The PDK used here is IHP SG13G2 with a modified .lib file: the timing, capacitance and power values were changed, while the .lef, .gds and wire RC files are unchanged. All results below are for the modified .lib, and differ from what the original PDK gives.

**src/rtl/jk_excitation_driver.sv**
```systemverilog
// Drive side of the JK flip-flop interface: buffers target bits, applies the J/K
// excitation for one clock, then confirms the flip-flop reached the target.
module jk_excitation_driver #(
  parameter int DEPTH = 4,
  parameter int CNT_W = 8
) (
  input  logic             clk,
  input  logic             rst_n,
  input  logic             tgt_valid,
  input  logic             tgt_bit,
  output logic             tgt_ready,
  input  logic             q_fb,
  output logic             j,
  output logic             k,
  output logic             busy,
  output logic             mismatch,
  output logic [CNT_W-1:0] err_cnt
);

  localparam int PTR_W = (DEPTH > 1) ? $clog2(DEPTH) : 1;
  localparam int OCC_W = $clog2(DEPTH + 1);
  localparam logic [OCC_W-1:0] FULL_CNT = OCC_W'(DEPTH);
  localparam logic [CNT_W-1:0] ERR_MAX  = '1;

  typedef enum logic [1:0] {
    S_IDLE  = 2'd0,
    S_DRIVE = 2'd1,
    S_CHECK = 2'd2
  } state_t;

  state_t           r_state;
  logic [DEPTH-1:0] r_mem;
  logic [PTR_W-1:0] r_wr_ptr;
  logic [PTR_W-1:0] r_rd_ptr;
  logic [OCC_W-1:0] r_count;
  logic             r_tgt_ready;
  logic             r_busy;
  logic             r_tgt;
  logic             r_j;
  logic             r_k;
  logic             r_mismatch;
  logic [CNT_W-1:0] r_err_cnt;

  logic             w_push;
  logic             w_pop;
  logic             w_empty;
  logic             w_head;
  logic [OCC_W-1:0] w_count_nxt;

  // tgt_ready reflects the registered occupancy, so a full FIFO refuses a push
  // even when the engine pops in the same cycle.
  assign w_empty = (r_count == '0);
  assign w_push  = tgt_valid && r_tgt_ready;
  assign w_pop   = (r_state == S_IDLE) && !w_empty;
  assign w_head  = r_mem[r_rd_ptr];

  always_comb begin
    // NOTE: default assignment first so every path drives the signal; a path
    // that leaves it unassigned would infer a latch.
    w_count_nxt = r_count;
    case ({w_push, w_pop})
      2'b10:   w_count_nxt = r_count + OCC_W'(1);
      2'b01:   w_count_nxt = r_count - OCC_W'(1);
      default: w_count_nxt = r_count;
    endcase
  end

  always_ff @(posedge clk or negedge rst_n) begin
    if (!rst_n) begin
      r_wr_ptr    <= '0;
      r_rd_ptr    <= '0;
      r_count     <= '0;
      r_tgt_ready <= 1'b1;
      r_busy      <= 1'b0;
    end else begin
      // NOTE: non-blocking assignments for all state so every register samples
      // pre-edge values regardless of statement order.
      if (w_push) r_wr_ptr <= r_wr_ptr + PTR_W'(1);
      if (w_pop)  r_rd_ptr <= r_rd_ptr + PTR_W'(1);
      r_count     <= w_count_nxt;
      r_tgt_ready <= (w_count_nxt != FULL_CNT);
      r_busy      <= (r_state != S_IDLE) || !w_empty;
    end
  end

  // NOTE: storage has no reset; emptiness is tracked by the pointers and count,
  // so stale entries are never read.
  always_ff @(posedge clk) begin
    if (w_push) r_mem[r_wr_ptr] <= tgt_bit;
  end

  // Excitation from the present Q; the don't-care term is always driven 0, so
  // J and K are never both high.
  always_ff @(posedge clk or negedge rst_n) begin
    if (!rst_n) begin
      r_state    <= S_IDLE;
      r_tgt      <= 1'b0;
      r_j        <= 1'b0;
      r_k        <= 1'b0;
      r_mismatch <= 1'b0;
      r_err_cnt  <= '0;
    end else begin
      r_mismatch <= 1'b0;
      case (r_state)
        S_IDLE: begin
          r_j <= 1'b0;
          r_k <= 1'b0;
          if (w_pop) begin
            r_tgt   <= w_head;
            r_j     <= !q_fb && w_head;
            r_k     <= q_fb && !w_head;
            r_state <= S_DRIVE;
          end
        end
        S_DRIVE: begin
          r_j     <= 1'b0;
          r_k     <= 1'b0;
          r_state <= S_CHECK;
        end
        S_CHECK: begin
          if (q_fb != r_tgt) begin
            r_mismatch <= 1'b1;
            if (r_err_cnt != ERR_MAX) r_err_cnt <= r_err_cnt + CNT_W'(1);
          end
          r_state <= S_IDLE;
        end
        default: begin
          r_j     <= 1'b0;
          r_k     <= 1'b0;
          r_state <= S_IDLE;
        end
      endcase
    end
  end

  assign tgt_ready = r_tgt_ready;
  assign busy      = r_busy;
  assign j         = r_j;
  assign k         = r_k;
  assign mismatch  = r_mismatch;
  assign err_cnt   = r_err_cnt;

endmodule

```
**config.mk**
```make
export PLATFORM = ihp-sg13g2
export DESIGN_NAME = jk_excitation_driver
export DESIGN_NICKNAME = d
export VERILOG_FILES = /design/src/rtl/jk_excitation_driver.sv
export SDC_FILE = /design/constraint.sdc
export NUM_CORES = 1
export LEC_CHECK = 0
export BUFFER_PORTS_ARGS = -buffer_cell sg13g2_buf_2
export CORE_MARGIN = 22
export CORE_UTILIZATION = 56
export CTS_CLUSTER_SIZE = 7
export DETAILED_ROUTE_END_ITERATION = 12
export GPL_TIMING_DRIVEN = 0
export LIB_FILES = /design/modified/sg13g2_stdcell_typ_1p20V_25C.lib
export PLACE_DENSITY_LB_ADDON = 0.1
export SETUP_SLACK_MARGIN = 0.02
export SLEW_MARGIN = 20
export SYNTH_ARGS = -nofsm -noshare
export SYNTH_HDL_FRONTEND = slang
export SYNTH_SLANG_ARGS = --single-unit
```
**constraint.sdc**
```tcl
create_clock -name clk -period 1.45 [get_ports clk]
set_input_delay 0.0725 -clock clk [delete_from_list [all_inputs] [get_ports clk]]
set_output_delay 0.0725 -clock clk [all_outputs]
set_load 0.1 [all_outputs]
```
**ihp-sg13g2_excerpts/config.mk**
```make
# From ihp-sg13g2/config.mk (excerpt)
# A value set with ?= is a default, which the design's own settings replace.
export DONT_USE_CELLS += \
sg13g2_lgcp_1 \
sg13g2_sighold \
sg13g2_slgcp_1 \
sg13g2_dfrbp_2
export CORE_MARGIN ?= 17.5
export PLACE_DENSITY ?= 0.65
export MIN_ROUTING_LAYER    ?= Metal2
export MAX_ROUTING_LAYER    ?= Metal5
```
**ihp-sg13g2_excerpts/tech.lef**
```lef
# From ihp-sg13g2/lef/sg13g2_tech.lef (excerpt)
LAYER Metal1
  TYPE ROUTING ;
  DIRECTION HORIZONTAL ;
  PITCH 0.42 ;
  WIDTH 0.16 ;
END Metal1
LAYER Metal2
  TYPE ROUTING ;
  DIRECTION VERTICAL ;
  PITCH 0.48 ;
  WIDTH 0.20 ;
END Metal2
LAYER Metal3
  TYPE ROUTING ;
  DIRECTION HORIZONTAL ;
  PITCH 0.42 ;
  WIDTH 0.20 ;
END Metal3
LAYER Metal4
  TYPE ROUTING ;
  DIRECTION VERTICAL ;
  PITCH 0.48 ;
  WIDTH 0.20 ;
END Metal4
LAYER Metal5
  TYPE ROUTING ;
  DIRECTION HORIZONTAL ;
  PITCH 0.42 ;
  WIDTH 0.20 ;
END Metal5
# From ihp-sg13g2/lef/sg13g2_stdcell.lef (excerpt)
SITE CoreSite
  CLASS CORE ;
  SIZE 0.48 BY 3.78 ;
END CoreSite
```
**ihp-sg13g2_excerpts/setRC.tcl**
```tcl
# From ihp-sg13g2/setRC.tcl (excerpt)
# Resistance in kohm and capacitance in pF, per um of wire. Final timing uses extracted values instead.
set_layer_rc -layer Metal2 -resistance 2.53519E-03 -capacitance 1.69121E-04
set_layer_rc -layer Metal3 -resistance 1.54329E-03 -capacitance 1.82832E-04
set_layer_rc -layer Metal4 -resistance 6.31424E-04 -capacitance 1.66454E-04
set_layer_rc -layer Metal5 -resistance 6.84051E-04 -capacitance 8.57431E-05
set_wire_rc -signal -resistance 2.07259E-03 -capacitance 1.73072E-04
set_wire_rc -clock -resistance 2.48603E-03 -capacitance 1.44812E-04
```
**ihp-sg13g2_excerpts/modified/cells.lib**
```liberty
/* modified .lib (not the original values) */
/* Excerpt of the modified library that the flow read. It holds, for a selection of cell families,
   the type with the most instances after synthesis of run 1. It also covers part of the worst setup
   path after synthesis of run 1. Some of that path's arcs have their delay table, with only the
   index points near the path's slews and loads. Where several tables fit an arc's edges, the
   slowest sets its delay; tables that set no delay on this path are left out. Further tables are
   examples, with their first few index points only. Everything else is left out. */
/* /design/modified/sg13g2_stdcell_typ_1p20V_25C.lib (modified) */
library (sg13g2_stdcell_typ_1p20V_25C) {
  delay_model : table_lookup;
  capacitive_load_unit (1,pf);
  leakage_power_unit : "1pW";
  time_unit : "1ns";
  voltage_unit : "1V";
  nom_voltage : 1.2;
  power_lut_template (POWER_7x7ds1) {
    variable_1 : input_transition_time;
    variable_2 : total_output_net_capacitance;
  }
  lu_table_template (TIMING_DELAY_7x7ds1) {
    variable_1 : input_net_transition;
    variable_2 : total_output_net_capacitance;
  }
  power_lut_template (passive_POWER_7x1ds1) {
    variable_1 : input_transition_time;
  }
  cell (sg13g2_a22oi_1) {
    area : 10.8486;
    cell_leakage_power : 163.861;
    pin (Y) {
      direction : "output";
      function : "!((A1*A2)+(B1*B2))";
      max_capacitance : 0.3;
      timing () {
        related_pin : "A1";
        timing_sense : negative_unate;
        timing_type : combinational;
        cell_rise (TIMING_DELAY_7x7ds1) {
          index_1 ("0.0186, 0.0966");
          index_2 ("0.001, 0.0234, 0.039");
          values ( \
            "0.0724609, 0.248637, 0.369493", \
            "0.109918, 0.293267, 0.414623" \
          );
        }
      }
    }
    pin (A1) {
      direction : "input";
      capacitance : 0.00319672;
    }
    pin (A2) {
      direction : "input";
      capacitance : 0.00318856;
    }
    pin (B1) {
      direction : "input";
      capacitance : 0.00312901;
    }
    pin (B2) {
      direction : "input";
      capacitance : 0.00310585;
    }
  }
  cell (sg13g2_and2_1) {
    area : 9.072;
    cell_leakage_power : 89.4465;
    pin (X) {
      direction : "output";
      function : "(A*B)";
      max_capacitance : 0.3;
    }
    pin (A) {
      direction : "input";
      capacitance : 0.00205947;
    }
    pin (B) {
      direction : "input";
      capacitance : 0.00205426;
    }
  }
  cell (sg13g2_and3_1) {
    area : 12.7008;
    pin (X) {
      direction : "output";
      function : "(A*B*C)";
      max_capacitance : 0.3;
      timing () {
        related_pin : "C";
        timing_sense : positive_unate;
        timing_type : combinational;
        cell_rise (TIMING_DELAY_7x7ds1) {
          index_1 ("0.0966, 0.174");
          index_2 ("0.001, 0.0234, 0.039");
          values ( \
            "0.14652, 0.230892, 0.279741", \
            "0.169585, 0.255575, 0.304704" \
          );
        }
      }
    }
    pin (A) {
      direction : "input";
      capacitance : 0.00205393;
    }
    pin (B) {
      direction : "input";
      capacitance : 0.00203667;
    }
    pin (C) {
      direction : "input";
      capacitance : 0.00204321;
    }
  }
  cell (sg13g2_buf_1) {
    area : 7.2576;
    cell_leakage_power : 88.2536;
    pin (X) {
      direction : "output";
      function : "A";
      max_capacitance : 0.3;
      timing () {
        related_pin : "A";
        timing_sense : positive_unate;
        timing_type : combinational;
        cell_rise (TIMING_DELAY_7x7ds1) {
          index_1 ("0.0186, 0.0966");
          index_2 ("0.001, 0.0234, 0.039");
          values ( \
            "0.0457248, 0.10609, 0.14618", \
            "0.0763364, 0.13729, 0.177445" \
          );
        }
      }
    }
    pin (A) {
      direction : "input";
      capacitance : 0.00172018;
    }
  }
  cell (sg13g2_dfrbpq_1) {
    area : 48.9888;
    cell_leakage_power : 607.514;
    pin (Q) {
      direction : "output";
      function : "IQ";
      max_capacitance : 0.3;
      timing () {
        related_pin : "CLK";
        timing_sense : non_unate;
        timing_type : rising_edge;
        cell_rise (TIMING_DELAY_7x7ds1) {
          index_1 ("0.0186, 0.0966");
          index_2 ("0.108, 0.18");
          values ( \
            "0.761994, 1.09462", \
            "0.825426, 1.15826" \
          );
        }
      }
    }
    pin (CLK) {
      direction : "input";
      capacitance : 0.00218805;
      internal_power () {
        rise_power (passive_POWER_7x1ds1) {
          index_1 ("0.0186, 0.0966");
          values ( \
            "0.0132562, 0.0127926" \
          );
        }
      }
    }
    pin (D) {
      direction : "input";
      capacitance : 0.0011215;
    }
    pin (RESET_B) {
      direction : "input";
      capacitance : 0.00401846;
    }
    ff (IQ,IQN) {
      clear : "RESET_B'";
      clocked_on : "CLK";
      next_state : "D";
    }
  }
  cell (sg13g2_inv_1) {
    area : 5.4432;
    cell_leakage_power : 57.3329;
    pin (Y) {
      direction : "output";
      function : "!(A)";
      max_capacitance : 0.3;
      timing () {
        related_pin : "A";
        timing_sense : negative_unate;
        timing_type : combinational;
        cell_rise (TIMING_DELAY_7x7ds1) {
          index_1 ("0.0186, 0.0966, 0.174");
          index_2 ("0.001, 0.0234, 0.039");
          values ( \
            "0.0298188, 0.123101, 0.185799", \
            "0.0577584, 0.1847, 0.249896", \
            "0.071716, 0.233493, 0.306294" \
          );
        }
      }
    }
    pin (A) {
      direction : "input";
      capacitance : 0.0025807;
    }
  }
  cell (sg13g2_mux2_1) {
    area : 18.144;
    cell_leakage_power : 197.071;
    pin (X) {
      direction : "output";
      function : "(!S*A0)+(S*A1)";
      max_capacitance : 0.3;
      timing () {
        related_pin : "S";
        timing_sense : negative_unate;
        timing_type : combinational;
        when : "(A0 * !A1)";
        cell_fall (TIMING_DELAY_7x7ds1) {
          index_1 ("0.0186, 0.0966");
          index_2 ("0.001, 0.0234");
          values ( \
            "0.135835, 0.20059", \
            "0.168552, 0.233237" \
          );
        }
      }
      internal_power () {
        related_pin : "S";
        rise_power (POWER_7x7ds1) {
          index_1 ("0.0186, 0.0966, 0.174");
          index_2 ("0.001, 0.0234, 0.039");
          values ( \
            "0.0107106, 0.0111597, 0.0111921", \
            "0.0106028, 0.0110291, 0.0110981", \
            "0.010566, 0.0109088, 0.0109815" \
          );
        }
      }
    }
    pin (A0) {
      direction : "input";
      capacitance : 0.00233566;
    }
    pin (A1) {
      direction : "input";
      capacitance : 0.00242307;
    }
    pin (S) {
      direction : "input";
      capacitance : 0.00424226;
    }
  }
  cell (sg13g2_nand2_1) {
    area : 7.2576;
    cell_leakage_power : 82.0581;
    pin (Y) {
      direction : "output";
      function : "!(A*B)";
      max_capacitance : 0.3;
    }
    pin (A) {
      direction : "input";
      capacitance : 0.00300137;
    }
    pin (B) {
      direction : "input";
      capacitance : 0.00309724;
    }
  }
  cell (sg13g2_nand4_1) {
    area : 10.8864;
    pin (Y) {
      direction : "output";
      function : "!(A*B*C*D)";
      max_capacitance : 0.3;
      timing () {
        related_pin : "B";
        timing_sense : negative_unate;
        timing_type : combinational;
        cell_fall (TIMING_DELAY_7x7ds1) {
          index_1 ("0.6408, 1.263");
          index_2 ("0.001, 0.0234, 0.039");
          values ( \
            "0.280256, 0.715246, 0.94019", \
            "0.367116, 0.932251, 1.20773" \
          );
        }
      }
    }
    pin (A) {
      direction : "input";
      capacitance : 0.00298587;
    }
    pin (B) {
      direction : "input";
      capacitance : 0.00313075;
    }
    pin (C) {
      direction : "input";
      capacitance : 0.00315023;
    }
    pin (D) {
      direction : "input";
      capacitance : 0.00311931;
    }
  }
  cell (sg13g2_nor2b_1) {
    area : 9.072;
    cell_leakage_power : 97.6935;
    pin (Y) {
      direction : "output";
      function : "!(A+!B_N)";
      max_capacitance : 0.3;
    }
    pin (A) {
      direction : "input";
      capacitance : 0.00242649;
    }
    pin (B_N) {
      direction : "input";
      capacitance : 0.00188072;
    }
  }
  cell (sg13g2_nor3_2) {
    area : 16.3296;
    pin (Y) {
      direction : "output";
      function : "!(A+B+C)";
      max_capacitance : 0.6;
      timing () {
        related_pin : "C";
        timing_sense : negative_unate;
        timing_type : combinational;
        cell_rise (TIMING_DELAY_7x7ds1) {
          index_1 ("0.3294, 0.6408");
          index_2 ("0.001, 0.0468");
          values ( \
            "0.112693, 0.406361", \
            "0.143562, 0.5122" \
          );
        }
      }
    }
    pin (A) {
      direction : "input";
      capacitance : 0.00478054;
    }
    pin (B) {
      direction : "input";
      capacitance : 0.00477399;
    }
    pin (C) {
      direction : "input";
      capacitance : 0.00462464;
    }
  }
  cell (sg13g2_o21ai_1) {
    area : 9.072;
    cell_leakage_power : 74.7176;
    pin (Y) {
      direction : "output";
      function : "!((A1+A2)*B1)";
      max_capacitance : 0.3;
      timing () {
        related_pin : "A1";
        timing_sense : negative_unate;
        timing_type : combinational;
        cell_rise (TIMING_DELAY_7x7ds1) {
          index_1 ("0.0186, 0.0966, 0.174");
          index_2 ("0.001, 0.0234, 0.039");
          values ( \
            "0.0835519, 0.279534, 0.41373", \
            "0.119185, 0.32004, 0.45459", \
            "0.142355, 0.354706, 0.489749" \
          );
        }
      }
    }
    pin (A1) {
      direction : "input";
      capacitance : 0.00337155;
    }
    pin (A2) {
      direction : "input";
      capacitance : 0.0033406;
    }
    pin (B1) {
      direction : "input";
      capacitance : 0.00320963;
    }
  }
  cell (sg13g2_or2_2) {
    area : 10.8864;
    cell_leakage_power : 156.351;
    pin (X) {
      direction : "output";
      function : "(A+B)";
      max_capacitance : 0.6;
      timing () {
        related_pin : "A";
        timing_sense : positive_unate;
        timing_type : combinational;
        cell_rise (TIMING_DELAY_7x7ds1) {
          index_1 ("0.0186, 0.0966");
          index_2 ("0.001, 0.0468, 0.078");
          values ( \
            "0.0932084, 0.193462, 0.254577", \
            "0.151371, 0.2527, 0.313792" \
          );
        }
      }
    }
    pin (A) {
      direction : "input";
      capacitance : 0.00250521;
    }
    pin (B) {
      direction : "input";
      capacitance : 0.0023293;
    }
  }
  cell (sg13g2_tiehi) {
    area : 7.2576;
    cell_leakage_power : 49.9368;
    pin (L_HI) {
      direction : "output";
      function : "1";
    }
  }
  cell (sg13g2_xnor2_1) {
    area : 14.5152;
    cell_leakage_power : 116.86;
    pin (Y) {
      direction : "output";
      function : "!(A^B)";
      max_capacitance : 0.3;
      timing () {
        related_pin : "A";
        timing_sense : non_unate;
        timing_type : combinational;
        cell_rise (TIMING_DELAY_7x7ds1) {
          index_1 ("0.0186, 0.0966, 0.174");
          index_2 ("0.001, 0.0234, 0.039");
          values ( \
            "0.0489565, 0.167773, 0.248712", \
            "0.073744, 0.196725, 0.277991", \
            "0.0891425, 0.22173, 0.303699" \
          );
        }
      }
      internal_power () {
        related_pin : "B";
        rise_power (POWER_7x7ds1) {
          index_1 ("0.0186, 0.0966");
          index_2 ("0.001, 0.0234, 0.039");
          values ( \
            "0.00660237, 0.00657493, 0.00642514", \
            "0.0063225, 0.00645335, 0.00642155" \
          );
        }
      }
    }
    pin (A) {
      direction : "input";
      capacitance : 0.00545314;
    }
    pin (B) {
      direction : "input";
      capacitance : 0.00493566;
    }
  }
}
```
Results with the modified .lib:
[After elaboration in Yosys (flattened, before gate mapping)]
Index checks and enable logic that the tools add are counted.
Word-level totals
  flip-flop bits (word level): 27
  bits of input ports: 5
  output and inout bits: 13
  logic and storage cells: 56
Cells by class
  add/sub/neg operators: 5
  order comparisons: 3
  equality and inequality tests: 8
  multiplexer cells: 14
  reduce and logical (&&, ||, !) cells: 14
Operators by type and width (count)
  $add A8 B1 Y8 const B: 1
  $ne A8 B8 Y1 const B: 1
  $lt A2 B3 Y1 const B: 2
  $mux W1: 6
  $pmux W3 S2: 1
  $logic_and A1 B1 Y1: 5
  $add A2 B1 Y2 const B: 2
  $bwmux W4: 1
  $eq A2 B1 Y1 const B: 2
  $eq A2 B2 Y1 const B: 2
  $pmux W1 S2: 2
  $pmux W2 S2: 1
  $add A3 B1 Y3 const B: 1
  $logic_not A1 Y1: 3
  $logic_not A3 Y1: 1
  $ne A3 B3 Y1 const B: 1
  $reduce_and A3 Y1: 1
  $sub A3 B1 Y3 const B: 1
  $bmux W1 S2: 1
  $demux W1 S2: 1
  $ge A2 B1 Y1 const B: 1
  $logic_not A2 Y1: 1
  $mux W2: 1
  $ne A2 B2 Y1 const B: 1
  4 further kinds: 4

[Depth between registers and ports, before layout]
Gate-level depths: netlist of run 1.
  depth in word-level cells: 6
  gate-level depth with buffers: 5
  depth with buffers taken out: 4

[Least setup slack after synthesis of run 1]
Ideal clock, no wire load.
  path type: register to register
  start point: register r_err_cnt[1], in the netlist err_cnt[1]
  end point: register r_err_cnt[6], in the netlist err_cnt[6]
  arrival: 1.740 ns
  required time: 1.234 ns
  path slack: -0.506 ns
  cell stages (with the launch flop): 5
  clock period less this slack: 1.956 ns
  cells stage by stage: dfrbpq_1 > nand4_1 > nor3_2 > and3_1 > mux2_1
On the way
  word-level cells in the longest chain between the ends: 2
  elaborated cells on any way between the ends: 3
Ends and longest elaborated chain
  start, declared: RTL line 42  | logic [CNT_W-1:0] r_err_cnt;
  start signal, assigned: RTL line 123  | if (r_err_cnt != ERR_MAX) r_err_cnt <= r_err_cnt + CNT_W'(1);
  parallel branches: the longest is 2 deep, another holds $add A8 B1 Y8
Several ways; the timed one is not identified.
A chain may end at the register's enable or synchronous reset.

[Worst setup path in the final report of run 1]
Ends and elaborated chain as after synthesis.

[Cells and area after synthesis of run 1, for the excerpt's cell types]
Cells by type
  dfrbpq_1: count 27, area of all instances 1322.7 um2
  mux2_1: count 9, area of all instances 163.3 um2
  inv_1: count 7, area of all instances 38.1 um2
  xnor2_1: count 6, area of all instances 87.1 um2
  o21ai_1: count 6, area of all instances 54.4 um2
  nand2_1: count 6, area of all instances 43.5 um2
  nor2b_1: count 5, area of all instances 45.4 um2
  nand4_1: count 3, area of all instances 32.7 um2
  buf_1: count 3, area of all instances 21.8 um2
  or2_2: count 2, area of all instances 21.8 um2
  a22oi_1: count 2, area of all instances 21.7 um2
  and2_1: count 2, area of all instances 18.1 um2
  nor3_2: count 1, area of all instances 16.3 um2
  and3_1: count 1, area of all instances 12.7 um2
  tiehi: count 1, area of all instances 7.3 um2
  types not in the excerpt (17): count 33, area of all instances 372.0 um2
  total: count 114, area of all instances 2278.8 um2

[Cell delays on the worst setup path before layout of run 1]
Ideal clock, no wire load.
Start of the path
  path type: register to register
  launch clock arrival: 0.0000 ns
Arcs
  dfrbpq_1: pins CLK->Q, edge in and out rise->rise, slew at the input 0.0000 ns, load capacitance 0.1152 pF, arc delay 0.7801 ns, arrival at the output 0.7801 ns
  nand4_1: pins B->Y, edge in and out rise->fall, slew at the input 0.7869 ns, load capacitance 0.0070 pF, arc delay 0.4256 ns, arrival at the output 1.2056 ns
  nor3_2: pins C->Y, edge in and out fall->rise, slew at the input 0.3432 ns, load capacitance 0.0116 pF, arc delay 0.1829 ns, arrival at the output 1.3885 ns
  and3_1: pins C->X, edge in and out rise->rise, slew at the input 0.1656 ns, load capacitance 0.0072 pF, arc delay 0.1909 ns, arrival at the output 1.5794 ns
  mux2_1: pins S->X, edge in and out rise->fall, slew at the input 0.0759 ns, load capacitance 0.0011 pF, arc delay 0.1602 ns, arrival at the output 1.7396 ns
At the end point
  arrival: 1.7396 ns
  required time: 1.2340 ns
  path slack: -0.5056 ns

Results with the modified .lib:
==> results of run 1 <==
cell type report:
class	count	area, µm²	share of cell area [%]
Buffer	5	39.9	1.52
Timing Repair Buffer	30	249	9.45
Multi-Input combinational cell	74	871	33.1
Clock buffer	7	59.9	2.28
Clock inverter	1	5.44	0.207
Tie cell	4	29.0	1.10
Inverter	7	38.1	1.45
Sequential cell	27	1340	50.9
logic make-up (layout without fill, tap and decap cells):
logic type | Yosys count | in the layout | synth area share (%)
flip-flops | 27 | 27 | 58.0
buffers and inverters | 12 | 50 | 3.42
AND/OR/NAND/NOR | 45 | 45 | 19.6
XOR/XNOR | 8 | 8 | 5.10
AO/OA/AOI/OAI | 11 | 11 | 4.69
multiplexers | 10 | 10 | 8.84
other | 1 | 4 | 0.318
metal layers:
metal   wire length, µm  vias up
Metal4               65        0
Metal5                0        -
Metal2             1910      373
Metal3             1430       21
Metal1                -      488
registers in the layout, summed over array words and instances, names as in the netlist:
| register | cells |
|---|---|
| busy | 1 |
| err_cnt | 8 |
| j | 1 |
| k | 1 |
| mismatch | 1 |
| r_count | 3 |
| r_mem | 4 |
| r_rd_ptr | 2 |
| r_state | 2 |
| r_tgt | 1 |
| r_wr_ptr | 2 |
| tgt_ready | 1 |
timing repair:
| action | 4_1_cts | 5_1_grt |
|---|---|---|
| hold endpoints to repair | 0 | 0 |
| setup endpoints to repair | 0 | 6 |
| setup buffers | 0 | 8 |
how the worst max path moves through the flow:
stage / startpoint / end / slack [ns] / depth (start not counted)
floorplan: err_cnt[0]$_DFFE_PN0P_ / err_cnt[6]$_DFFE_PN0P_ / -0.14 / 4
global placement: err_cnt[0]$_DFFE_PN0P_ / err_cnt[6]$_DFFE_PN0P_ / 0.13 / 4
detailed placement: err_cnt[4]$_DFFE_PN0P_ / err_cnt[0]$_DFFE_PN0P_ / 0.09 / 4
CTS: err_cnt[4]$_DFFE_PN0P_ / err_cnt[0]$_DFFE_PN0P_ / 0.06 / 4
global route: r_state[1]$_DFFE_PN0P_ / j$_DFFE_PN0N_ / 0.03 / 5
finish: err_cnt[1]$_DFFE_PN0P_ / err_cnt[6]$_DFFE_PN0P_ / 0.1 / 5
stage by stage:
stage,cells,setup TNS [ns],instance area (µm²)
3_5_place_dp,139,0,2510
6_report,155,0,2630
5_1_grt,155,0,2630
4_1_cts,147,0,2570
3_3_place_gp,134,0,2470
2_1_floorplan,117,-0.549,2320
placed cells by master, fill, tap and decap left out, types with 2 or more instances in the layout:
| cell | count |
|---|---|
| nand4_1 | 3 |
| nand3b_1 | 3 |
| buf_2 | 24 |
| xor2_1 | 2 |
| nand2_1 | 6 |
| dfrbpq_1 | 19 |
| nor2b_1 | 5 |
| nor2_2 | 2 |
| nor3_1 | 3 |
| or2_2 | 2 |
| a22oi_1 | 2 |
| a21oi_1 | 2 |
| xnor2_1 | 6 |
| mux2_1 | 9 |
| tiehi | 4 |
| nor2_1 | 4 |
| inv_1 | 8 |
| buf_1 | 18 |
| nand3_1 | 5 |
| o21ai_1 | 6 |
| and2_1 | 2 |
| dfrbpq_2 | 8 |
| nand2b_1 | 2 |
worst register-to-register path: stages (launching register included):
cell      delay [ns]
dfrbpq_2        0.37
nand4_1         0.20
buf_1           0.11
nor3_2          0.14
and3_1          0.20
mux2_1          0.16
power by group:
group | internal, µW | switching, µW
Sequential | 1730 | 136
Clock | 91.3 | 134
Combinational | 431 | 666
Total | 2250 | 936
==> run metrics, run 1 <==
status completed; Die ar. 11600 µm²; Setup crit start kind register; CORE AREA 3830 µm²; most frequent cell after synthesis dfrbpq_1; number of global-route vias before repair 863; antenna diode count 0; DP Worst Slack 0.0905 ns; HP Class in -> reg; Synth area leaders dfrbpq_1 58%, mux2_1 7.2%, xnor2_1 3.8%; relative max-transition margin 91.4%; die span in x 108 µm; Via density 5.69; gpl congestion 0.483; Mean Syn Cell Area 20.0 µm²; max-fanout violation count 0; WL/cell 22.0 µm; Leak 0.0808 µW; Detailed Route Iter0 Violations 25; Synth Warn # 1; Max Cap Viol 0; critical-path cell list nand4_1 > buf_1 > nor3_2 > and3_1 > mux2_1; Worst path max stage delay 0.37 ns; Site Rows 16; Netlist cell types 32; FF+latch count, synth 27; Antenna Nets Post-Route 0; die height 108 µm; # setup viols final 0; worst-case reg-to-reg path depth 5; Hold Path End r_mem[3]$_DFFE_PP_; worst vdd ir 7470 µV; reg-to-reg slack, setup 0.1 ns; Worst Path Max Fanout 5; Clock Latency Late Sink 0.18 ns; worst path required time 1.45 ns; fraction of layout cells with a size suffix above 1 24.5%; hold path cells 2; initial antenna violation count 0; Slowest cell on crit path dfrbpq_2; WL final 3410 µm; root buf cell buf_2; CTS Hold Bufs 0; Achievable Freq 740 MHz; GR Layer Usage Metal4 0%; Yosys top cell area share 58.0%; P per Cell Area 1210 nW/µm²; pin count of the biggest net entering global routing 9; Tcrit/Tclk final 93.3%; htree depth 2; Seq/Total Area, Yosys 58.0%; fillers 180; GR peak layer Metal2; Metal2 Use GR 11.5%; Final min period 1.35 ns; io pins 18; hold_sp tgt_bit; WP data arrival 1.35 ns; Mapped Area 2280 µm²; final core utilization 68.6%; top cell type by total area after synthesis dfrbpq_1; first-pass GRT wire length 5390 µm; synth cell count leaders 27 x dfrbpq_1, 9 x mux2_1, 7 x inv_1; residual DRC count 0; NumNets Final 159; total power 3190 µW; CP Buf/Inv Count 1; Post-Synthesis Cells 114; Crit Path Category reg -> reg; Port-buffer cells 17; Post-Route Skew 0.00382 ns; CTS tree built; Hold Fails Final Rpt 0; dominant synthesized flop cell dfrbpq_1; tap cells 0; gr usage total 4.39%; detailed-route via count 882; r2r endpoint err_cnt[6]$_DFFE_PN0P_; Area growth syn-to-layout 15.4%; clk slew on worst S/H paths 0.07 ns; Hold Slack 0.107 ns; grt ovf 0; DPL Wire Length 2580 µm; Reg2Reg Launch Point err_cnt[1]$_DFFE_PN0P_; global-route Metal3 utilization 6.67%; first-pass iteration count of the detailed router 4; worst setup margin 0.0978 ns; RSZ-0062 raised after global routing false; CTS resizes 0; Setup crit end kind register; Starting Density 59.5%; cell family with most CP delay simple AND/OR/NAND/NOR gates; clk sink count 27; actual slew at the worst max-slew pin 0.214 ns; total CTS buffers 5; Clock Path Buffers 2; fin. max-slew vios 0
Power figures use the tool's default switching activity.
==> run 2, diff against run 1 <==
--- a/config.mk
+++ b/config.mk
@@ -5,12 +5,12 @@
 export SDC_FILE = /design/constraint.sdc
 export NUM_CORES = 1
 export LEC_CHECK = 0
+export ABC_AREA = 1
 export BUFFER_PORTS_ARGS = -buffer_cell sg13g2_buf_2
 export CORE_MARGIN = 22
 export CORE_UTILIZATION = 56
 export CTS_CLUSTER_SIZE = 7
 export DETAILED_ROUTE_END_ITERATION = 12
-export GPL_TIMING_DRIVEN = 0
 export LIB_FILES = /design/modified/sg13g2_stdcell_typ_1p20V_25C.lib
 export PLACE_DENSITY_LB_ADDON = 0.1
 export SETUP_SLACK_MARGIN = 0.02
Results with the modified .lib:
==> run metrics, run 2 <==
status completed; Synth Warn # 1 (unchanged); CORE AREA 4190 µm² (+9.5%); Mapped Area 2420 µm² (+6.3%); detailed-route via count 1001 (+13%); first-pass iteration count of the detailed router 4 (unchanged); non-filler cells, final 195 (+26%); Achievable Freq 747 MHz (+0.97%); Setup crit end kind register; max reg flops 8 (unchanged); Tcrit/Tclk final 92.4% (-0.90 points); Yosys top cell area share 54.6% (-3.4 points); Detailed Route Iter0 Violations 65 (+160%); Reg2Reg Launch Point err_cnt[1]$_DFFE_PN0P_; Worst Path Max Fanout 4 (-1); dominant synthesized flop cell dfrbpq_1; NumNets Final 199 (+25%); setup TNS 0 ns (unchanged); CP Buf/Inv Count 1 (unchanged); Site Rows 17 (+1); Max Cap Viol 0 (unchanged); cell family with most CP delay simple AND/OR/NAND/NOR gates; initial antenna violation count 0 (unchanged); Mean Syn Cell Area 16.0 µm² (-20%); worst-case reg-to-reg path depth 7 (+2); relative max-transition margin 92.1% (+0.61 points); max-fanout violation count 0 (unchanged); pin count of the biggest net entering global routing 9 (unchanged); dpl cells 176 (+27%); critical-path cell list nand2_2 > nor3_2 > nand2_2 > nor3_2 > buf_1 > nor3_1 > nor2_1; CTS Hold Bufs 0 (unchanged); CTS tree built; total CTS buffers 5 (unchanged); first-pass GRT wire length 5790 µm (+7.5%); gpl congestion 0.499 (+3.3%); r2r endpoint err_cnt[2]$_DFFE_PN0P_; reg-to-reg slack, setup 0.11 ns (about the same); most common cell after layout, fill and taps aside nor2_1; die span in x 110 µm (+1.8%); Setup crit start kind register; Hold Fails Final Rpt 0 (unchanged); DPL Wire Length 2650 µm (+2.5%); Starting Density 57.7% (-1.7 points); clk sink count 27 (unchanged); final core utilization 67.0% (-1.6 points); fraction of layout cells with a size suffix above 1 25.6% (+1.1 points); synth cell count leaders 27 x dfrbpq_1, 27 x nor2_1, 26 x inv_1, 16 x nor3_1; residual DRC count 0 (unchanged); total power 3470 µW (+8.8%); Synth area leaders dfrbpq_1 55%, nor2_1 8.1%, nor3_1 6.0%; Post-Route Skew 0.00680 ns (+0.00298 ns); fillers 217 (+21%); die height 110 µm (+1.8%); Multi-input gate area 933 µm² (+7.1%); Seq/Total Area, Yosys 54.6% (-3.4 points); # setup viols final 0 (unchanged); Worst path max stage delay 0.35 ns (-0.02 ns); Post-Synthesis Cells 151 (+32%); number of global-route vias before repair 1026 (+19%); Antenna Nets Post-Route 0 (unchanged); HP Class in -> async; Netlist cell types 20 (-38%); grt ovf 0 (unchanged); clk slew on worst S/H paths 0.06 ns (about the same); WL/cell 18.1 µm (-18%); WL final 3520 µm (+3.3%); gr usage total 4.28% (-0.11 points); worst vdd ir 7890 µV (+5.6%); Port-buffer cells 17 (unchanged); Seq. cell area 1340 µm² (unchanged); actual slew at the worst max-slew pin 0.199 ns (-0.0154 ns); fin. max-slew vios 0 (unchanged); most frequent cells in the layout 27 x nor2_1, 25 x inv_1, 23 x buf_2; FF+latch count, synth 27 (unchanged); Via density 5.13 (-9.8%); WP data arrival 1.33 ns (-0.02 ns); Die ar. 12000 µm² (+3.7%); Clock Path Buffers 2 (unchanged); Slowest cell on crit path dfrbpq_2; Crit Path Category reg -> reg; tap cells 0 (unchanged); io pins 18 (unchanged); antenna diode count 0 (unchanged); Clock Latency Late Sink 0.18 ns (about the same); Final min period 1.34 ns (-0.0130 ns); P per Cell Area 1230 nW/µm² (+1.8%); top cell type by total area after synthesis dfrbpq_1; worst path required time 1.44 ns (about the same); Leak 0.0883 µW (+9.3%); root buf cell buf_2; Area growth syn-to-layout 16.0%; htree depth 2 (unchanged)
run 2: cell count changes in the layout (fill, tap and decap cells not counted), moves of 4 or more:
cell | previous run | this run
mux2_1 | 9 | 0
a21oi_1 | 2 | 6
nand3_1 | 5 | 0
nor2_1 | 4 | 27
inv_1 | 8 | 25
o21ai_1 | 6 | 0
xnor2_1 | 6 | 10
nand2_2 | 0 | 4
nor2b_1 | 5 | 10
nor3_1 | 3 | 15
run 2: cell families (layout without fill, tap and decap cells):
group | Yosys count | after routing | share of synthesized area (%)
AND/OR/NAND/NOR | 73 | 73 | 27.0
buffers and inverters | 29 | 70 | 7.04
flip-flops | 27 | 27 | 54.6
XOR/XNOR | 14 | 14 | 8.39
AO/OA/AOI/OAI | 7 | 7 | 2.70
other | 1 | 4 | 0.300
run 2: how the worst max path moves through the flow:
stage / startpoint / slack, ns / depth (start not counted) / end
3_5_place_dp: err_cnt[0]$_DFFE_PN0P_ / 0.06 / 7 / err_cnt[4]$_DFFE_PN0P_
2_1_floorplan: err_cnt[0]$_DFFE_PN0P_ / -0.14 / 6 / err_cnt[0]$_DFFE_PN0P_
3_3_place_gp: err_cnt[0]$_DFFE_PN0P_ / 0.09 / 7 / err_cnt[4]$_DFFE_PN0P_
6_report: err_cnt[1]$_DFFE_PN0P_ / 0.11 / 7 / err_cnt[2]$_DFFE_PN0P_
4_1_cts: err_cnt[0]$_DFFE_PN0P_ / 0.03 / 7 / err_cnt[4]$_DFFE_PN0P_
5_1_grt: err_cnt[1]$_DFFE_PN0P_ / -0.01 / 7 / err_cnt[2]$_DFFE_PN0P_
run 2: worst register-to-register path, stage by stage (launching register included):
cell and delay [ns]:
dfrbpq_2 0.35, nand2_2 0.13, nor3_2 0.15, nand2_2 0.10
nor3_2 0.16, buf_1 0.13, nor3_1 0.05, nor2_1 0.07
run 2: repair_timing:
action	in CTS	in global routing
setup endpoints to repair	0	10
setup buffers	0	11
resized for setup	0	2
run 2: per-layer routing:
metal,vias up,global-route usage (%),wire [µm]
Metal4,0,0.240,61
Metal2,424,11.5,2070
Metal3,12,6.13,1390
Metal1,565,-,-
Metal5,-,0,0
run 2: stage by stage:
step / worst slack [ns] / instance area [µm²] / hold slack [ns]
global placement: 0.0880 / 2650 / 0.363
CTS: 0.0272 / 2720 / 0.171
global route: -0.0107 / 2810 / 0.161
floorplan: -0.140 / 2460 / 0.235
finish: 0.111 / 2810 / 0.176
detailed placement: 0.0557 / 2650 / 0.369
run 2: layout make-up:
cell class                 instances  area share [%]
sequential                        27            47.6
clock buffer                       7            2.13
clock inverter                     1           0.194
inverter                          29            6.20
tie                                4            1.03
multi-input combinational         94            33.2
timing repair buffer              33            9.68
run 2: where the power goes:
group          switching (µW)  internal [µW]
logic                     916            421
registers                 134           1770
clock network             130           91.2
==> run 3, diff against run 2 <==
--- a/config.mk
+++ b/config.mk
@@ -13,6 +13,7 @@
 export DETAILED_ROUTE_END_ITERATION = 12
 export LIB_FILES = /design/modified/sg13g2_stdcell_typ_1p20V_25C.lib
 export PLACE_DENSITY_LB_ADDON = 0.1
+export REMOVE_ABC_BUFFERS = 1
 export SETUP_SLACK_MARGIN = 0.02
 export SLEW_MARGIN = 20
 export SYNTH_ARGS = -nofsm -noshare
Results with the modified .lib:
==> run metrics, run 3 (same netlist as run 2, synthesis figures left out) <==
DPL Wire Length 2910 µm (+9.7%); Slowest cell on crit path dfrbpq_1; wire length on Metal2 2070 µm (unchanged); DP Worst Slack 0.0500 ns (-0.00571 ns); clk slew on worst S/H paths 0.06 ns (about the same); worst setup margin 0.126 ns (+0.0155 ns); max-fanout violation count 0 (unchanged); grt ovf 0 (unchanged); CTS tree built; Clock Path Buffers 2 (unchanged); total CTS buffers 5 (unchanged); fillers 229 (+5.5%); Via density 5.39 (+5.1%); Clock Latency Late Sink 0.18 ns (about the same); initial antenna violation count 0 (unchanged); part of the power in combinational logic 39.0% (+0.4 points); Die ar. 12000 µm² (unchanged); fin. max-slew vios 0 (unchanged); worst vdd ir 6890 µV (-13%); Port-buffer cells 17 (unchanged); max reg flops 8 (unchanged); residual DRC count 0 (unchanged); first-pass iteration count of the detailed router 4 (unchanged); Antenna Nets Post-Route 0 (unchanged); die span in x 110 µm (unchanged); root buf cell buf_2; HP Class in -> async; most common cell after layout, fill and taps aside nor2_1; total power 3450 µW (-0.53%); Detailed Route Iter0 Violations 39 (-40%); Hold Fails Final Rpt 0 (unchanged); worst path required time 1.43 ns (about the same); tap cells 0 (unchanged); WL/cell 19.8 µm (+9.7%); # setup viols final 0 (unchanged); antenna diode count 0 (unchanged); most frequent cells in the layout 27 x nor2_1, 26 x dfrbpq_1, 25 x inv_1; Starting Density 57.7% (unchanged); Site Rows 17 (unchanged); Tcrit/Tclk final 91.3% (-1.1 points); gr usage total 4.35% (+0.068 points); gpl congestion 0.503 (+0.92%); Final min period 1.32 ns (-0.0155 ns); actual slew at the worst max-slew pin 0.201 ns (+0.00203 ns); CTS Hold Bufs 0 (unchanged); setup TNS 0 ns (unchanged); status completed; WL final 3760 µm (+6.9%); Area growth syn-to-layout 14.0%; WL Metal4 257 µm (+320%); NumNets Final 196 (-1.5%); Setup crit start kind register; Net Sw Frac 34.7% (+0.61 points); Leak 0.0891 µW (+0.84%); htree depth 2 (unchanged); first-pass GRT wire length 5780 µm (-0.12%); Metal3 WL 1440 µm (+3.5%); P_sw 1200 µW (+1.2%); WP data arrival 1.30 ns (-0.03 ns); io pins 18 (unchanged); number of global-route vias before repair 980 (-4.5%); Worst Path Max Fanout 7 (+3); sequential share of power 55.1% (about the same); clk sink count 27 (unchanged); Int Pwr 2250 µW (-1.4%); RSZ-0062 raised after global routing true; die height 110 µm (unchanged); detailed-route via count 1025 (+2.4%); Post-Route Skew 0.00503 ns (-0.00177 ns); critical-path cell list nor2b_2 > inv_1 > xnor2_1 > nor2b_1 > nor2_2 > nand2_1 > nor2_1; Max Cap Viol 0 (unchanged); Crit Path Category reg -> reg; relative max-transition margin 92.0% (about the same); Worst path max stage delay 0.33 ns (-0.02 ns); CORE AREA 4190 µm² (unchanged); pin count of the biggest net entering global routing 9 (unchanged); Clk network pwr share 5.9% (-0.5 points); P per Cell Area 1250 nW/µm² (+1.2%); reg-to-reg slack, setup 0.13 ns (+0.02 ns); Achievable Freq 755 MHz (+1.2%); Setup crit end kind register; fraction of layout cells with a size suffix above 1 22.6% (-3.0 points)
-- run 3: power groups by stage --
| stage | Clock, µW | Sequential (µW) | Combinational, µW |
|---|---|---|---|
| global placement | 0 | 1900 | 1260 |
| finish | 202 | 1900 | 1340 |
| floorplan | 0 | 2320 | 605 |
| global route | 236 | 1930 | 1460 |
| CTS | 211 | 1890 | 1310 |
| detailed placement | 0 | 1910 | 1300 |
-- run 3: final timing paths --
path / from / end / cells after the start
min: rst_n / r_count[0]$_DFF_PN0_ / 1
min reg2reg: r_state[1]$_DFFE_PN0P_ / r_state[1]$_DFFE_PN0P_ / 1
min in group clk: tgt_valid / r_wr_ptr[0]$_DFFE_PN0P_ / 3
max reg2reg: tgt_ready$_DFF_PN1_ / tgt_ready$_DFF_PN1_ / 7
max: tgt_ready$_DFF_PN1_ / tgt_ready$_DFF_PN1_ / 7
max in group asynchronous: rst_n / err_cnt[0]$_DFFE_PN0P_ / 2
-- run 3: area by class of cell --
| type | instances | area [µm²] | area share (%) |
|---|---|---|---|
| clock buffers | 5 | 45.4 | 1.64 |
| inverters | 29 | 174 | 6.31 |
| tie cells | 4 | 29.0 | 1.05 |
| flip-flops and latches | 27 | 1320 | 48.0 |
| clock inverters | 1 | 5.44 | 0.197 |
| multi-input cells | 94 | 933 | 33.8 |
| repair buffers | 30 | 250 | 9.07 |
-- run 3: through the flow --
step / hold slack (ns) / util [%] / cells / cell area [µm²]
global placement: 0.343 / 63.0 / 177 / 2640
floorplan: 0.235 / - / 154 / 2440
CTS: 0.150 / 64.2 / 183 / 2690
global route: 0.136 / 65.8 / 190 / 2760
detailed placement: 0.345 / 63.0 / 177 / 2640
finish: 0.149 / 65.8 / 190 / 2760
-- run 3: timing repair --
action	CTS	global route
endpoints found under the setup margin	0	9
setup buffers	0	7
gates resized for setup	0	5
endpoints found under the hold margin	0	0
-- run 3: critical path, delay by kind of cell, from the launching register on --
kind	cells	cell delay, ns
and+or+nand+nor	5	0.45
DFF	1	0.33
buffers and inverters	1	0.21
xor gates and xnor gates	1	0.14
-- run 3: metal layers --
metal / up-vias / GRT usage [%] / part of all wire (%)
Metal3: 44 / 6.43 / 38
Metal4: 0 / 0.240 / 6.8
Metal5: - / 0 / 0
Metal1: 559 / - / -
Metal2: 422 / 11.4 / 55
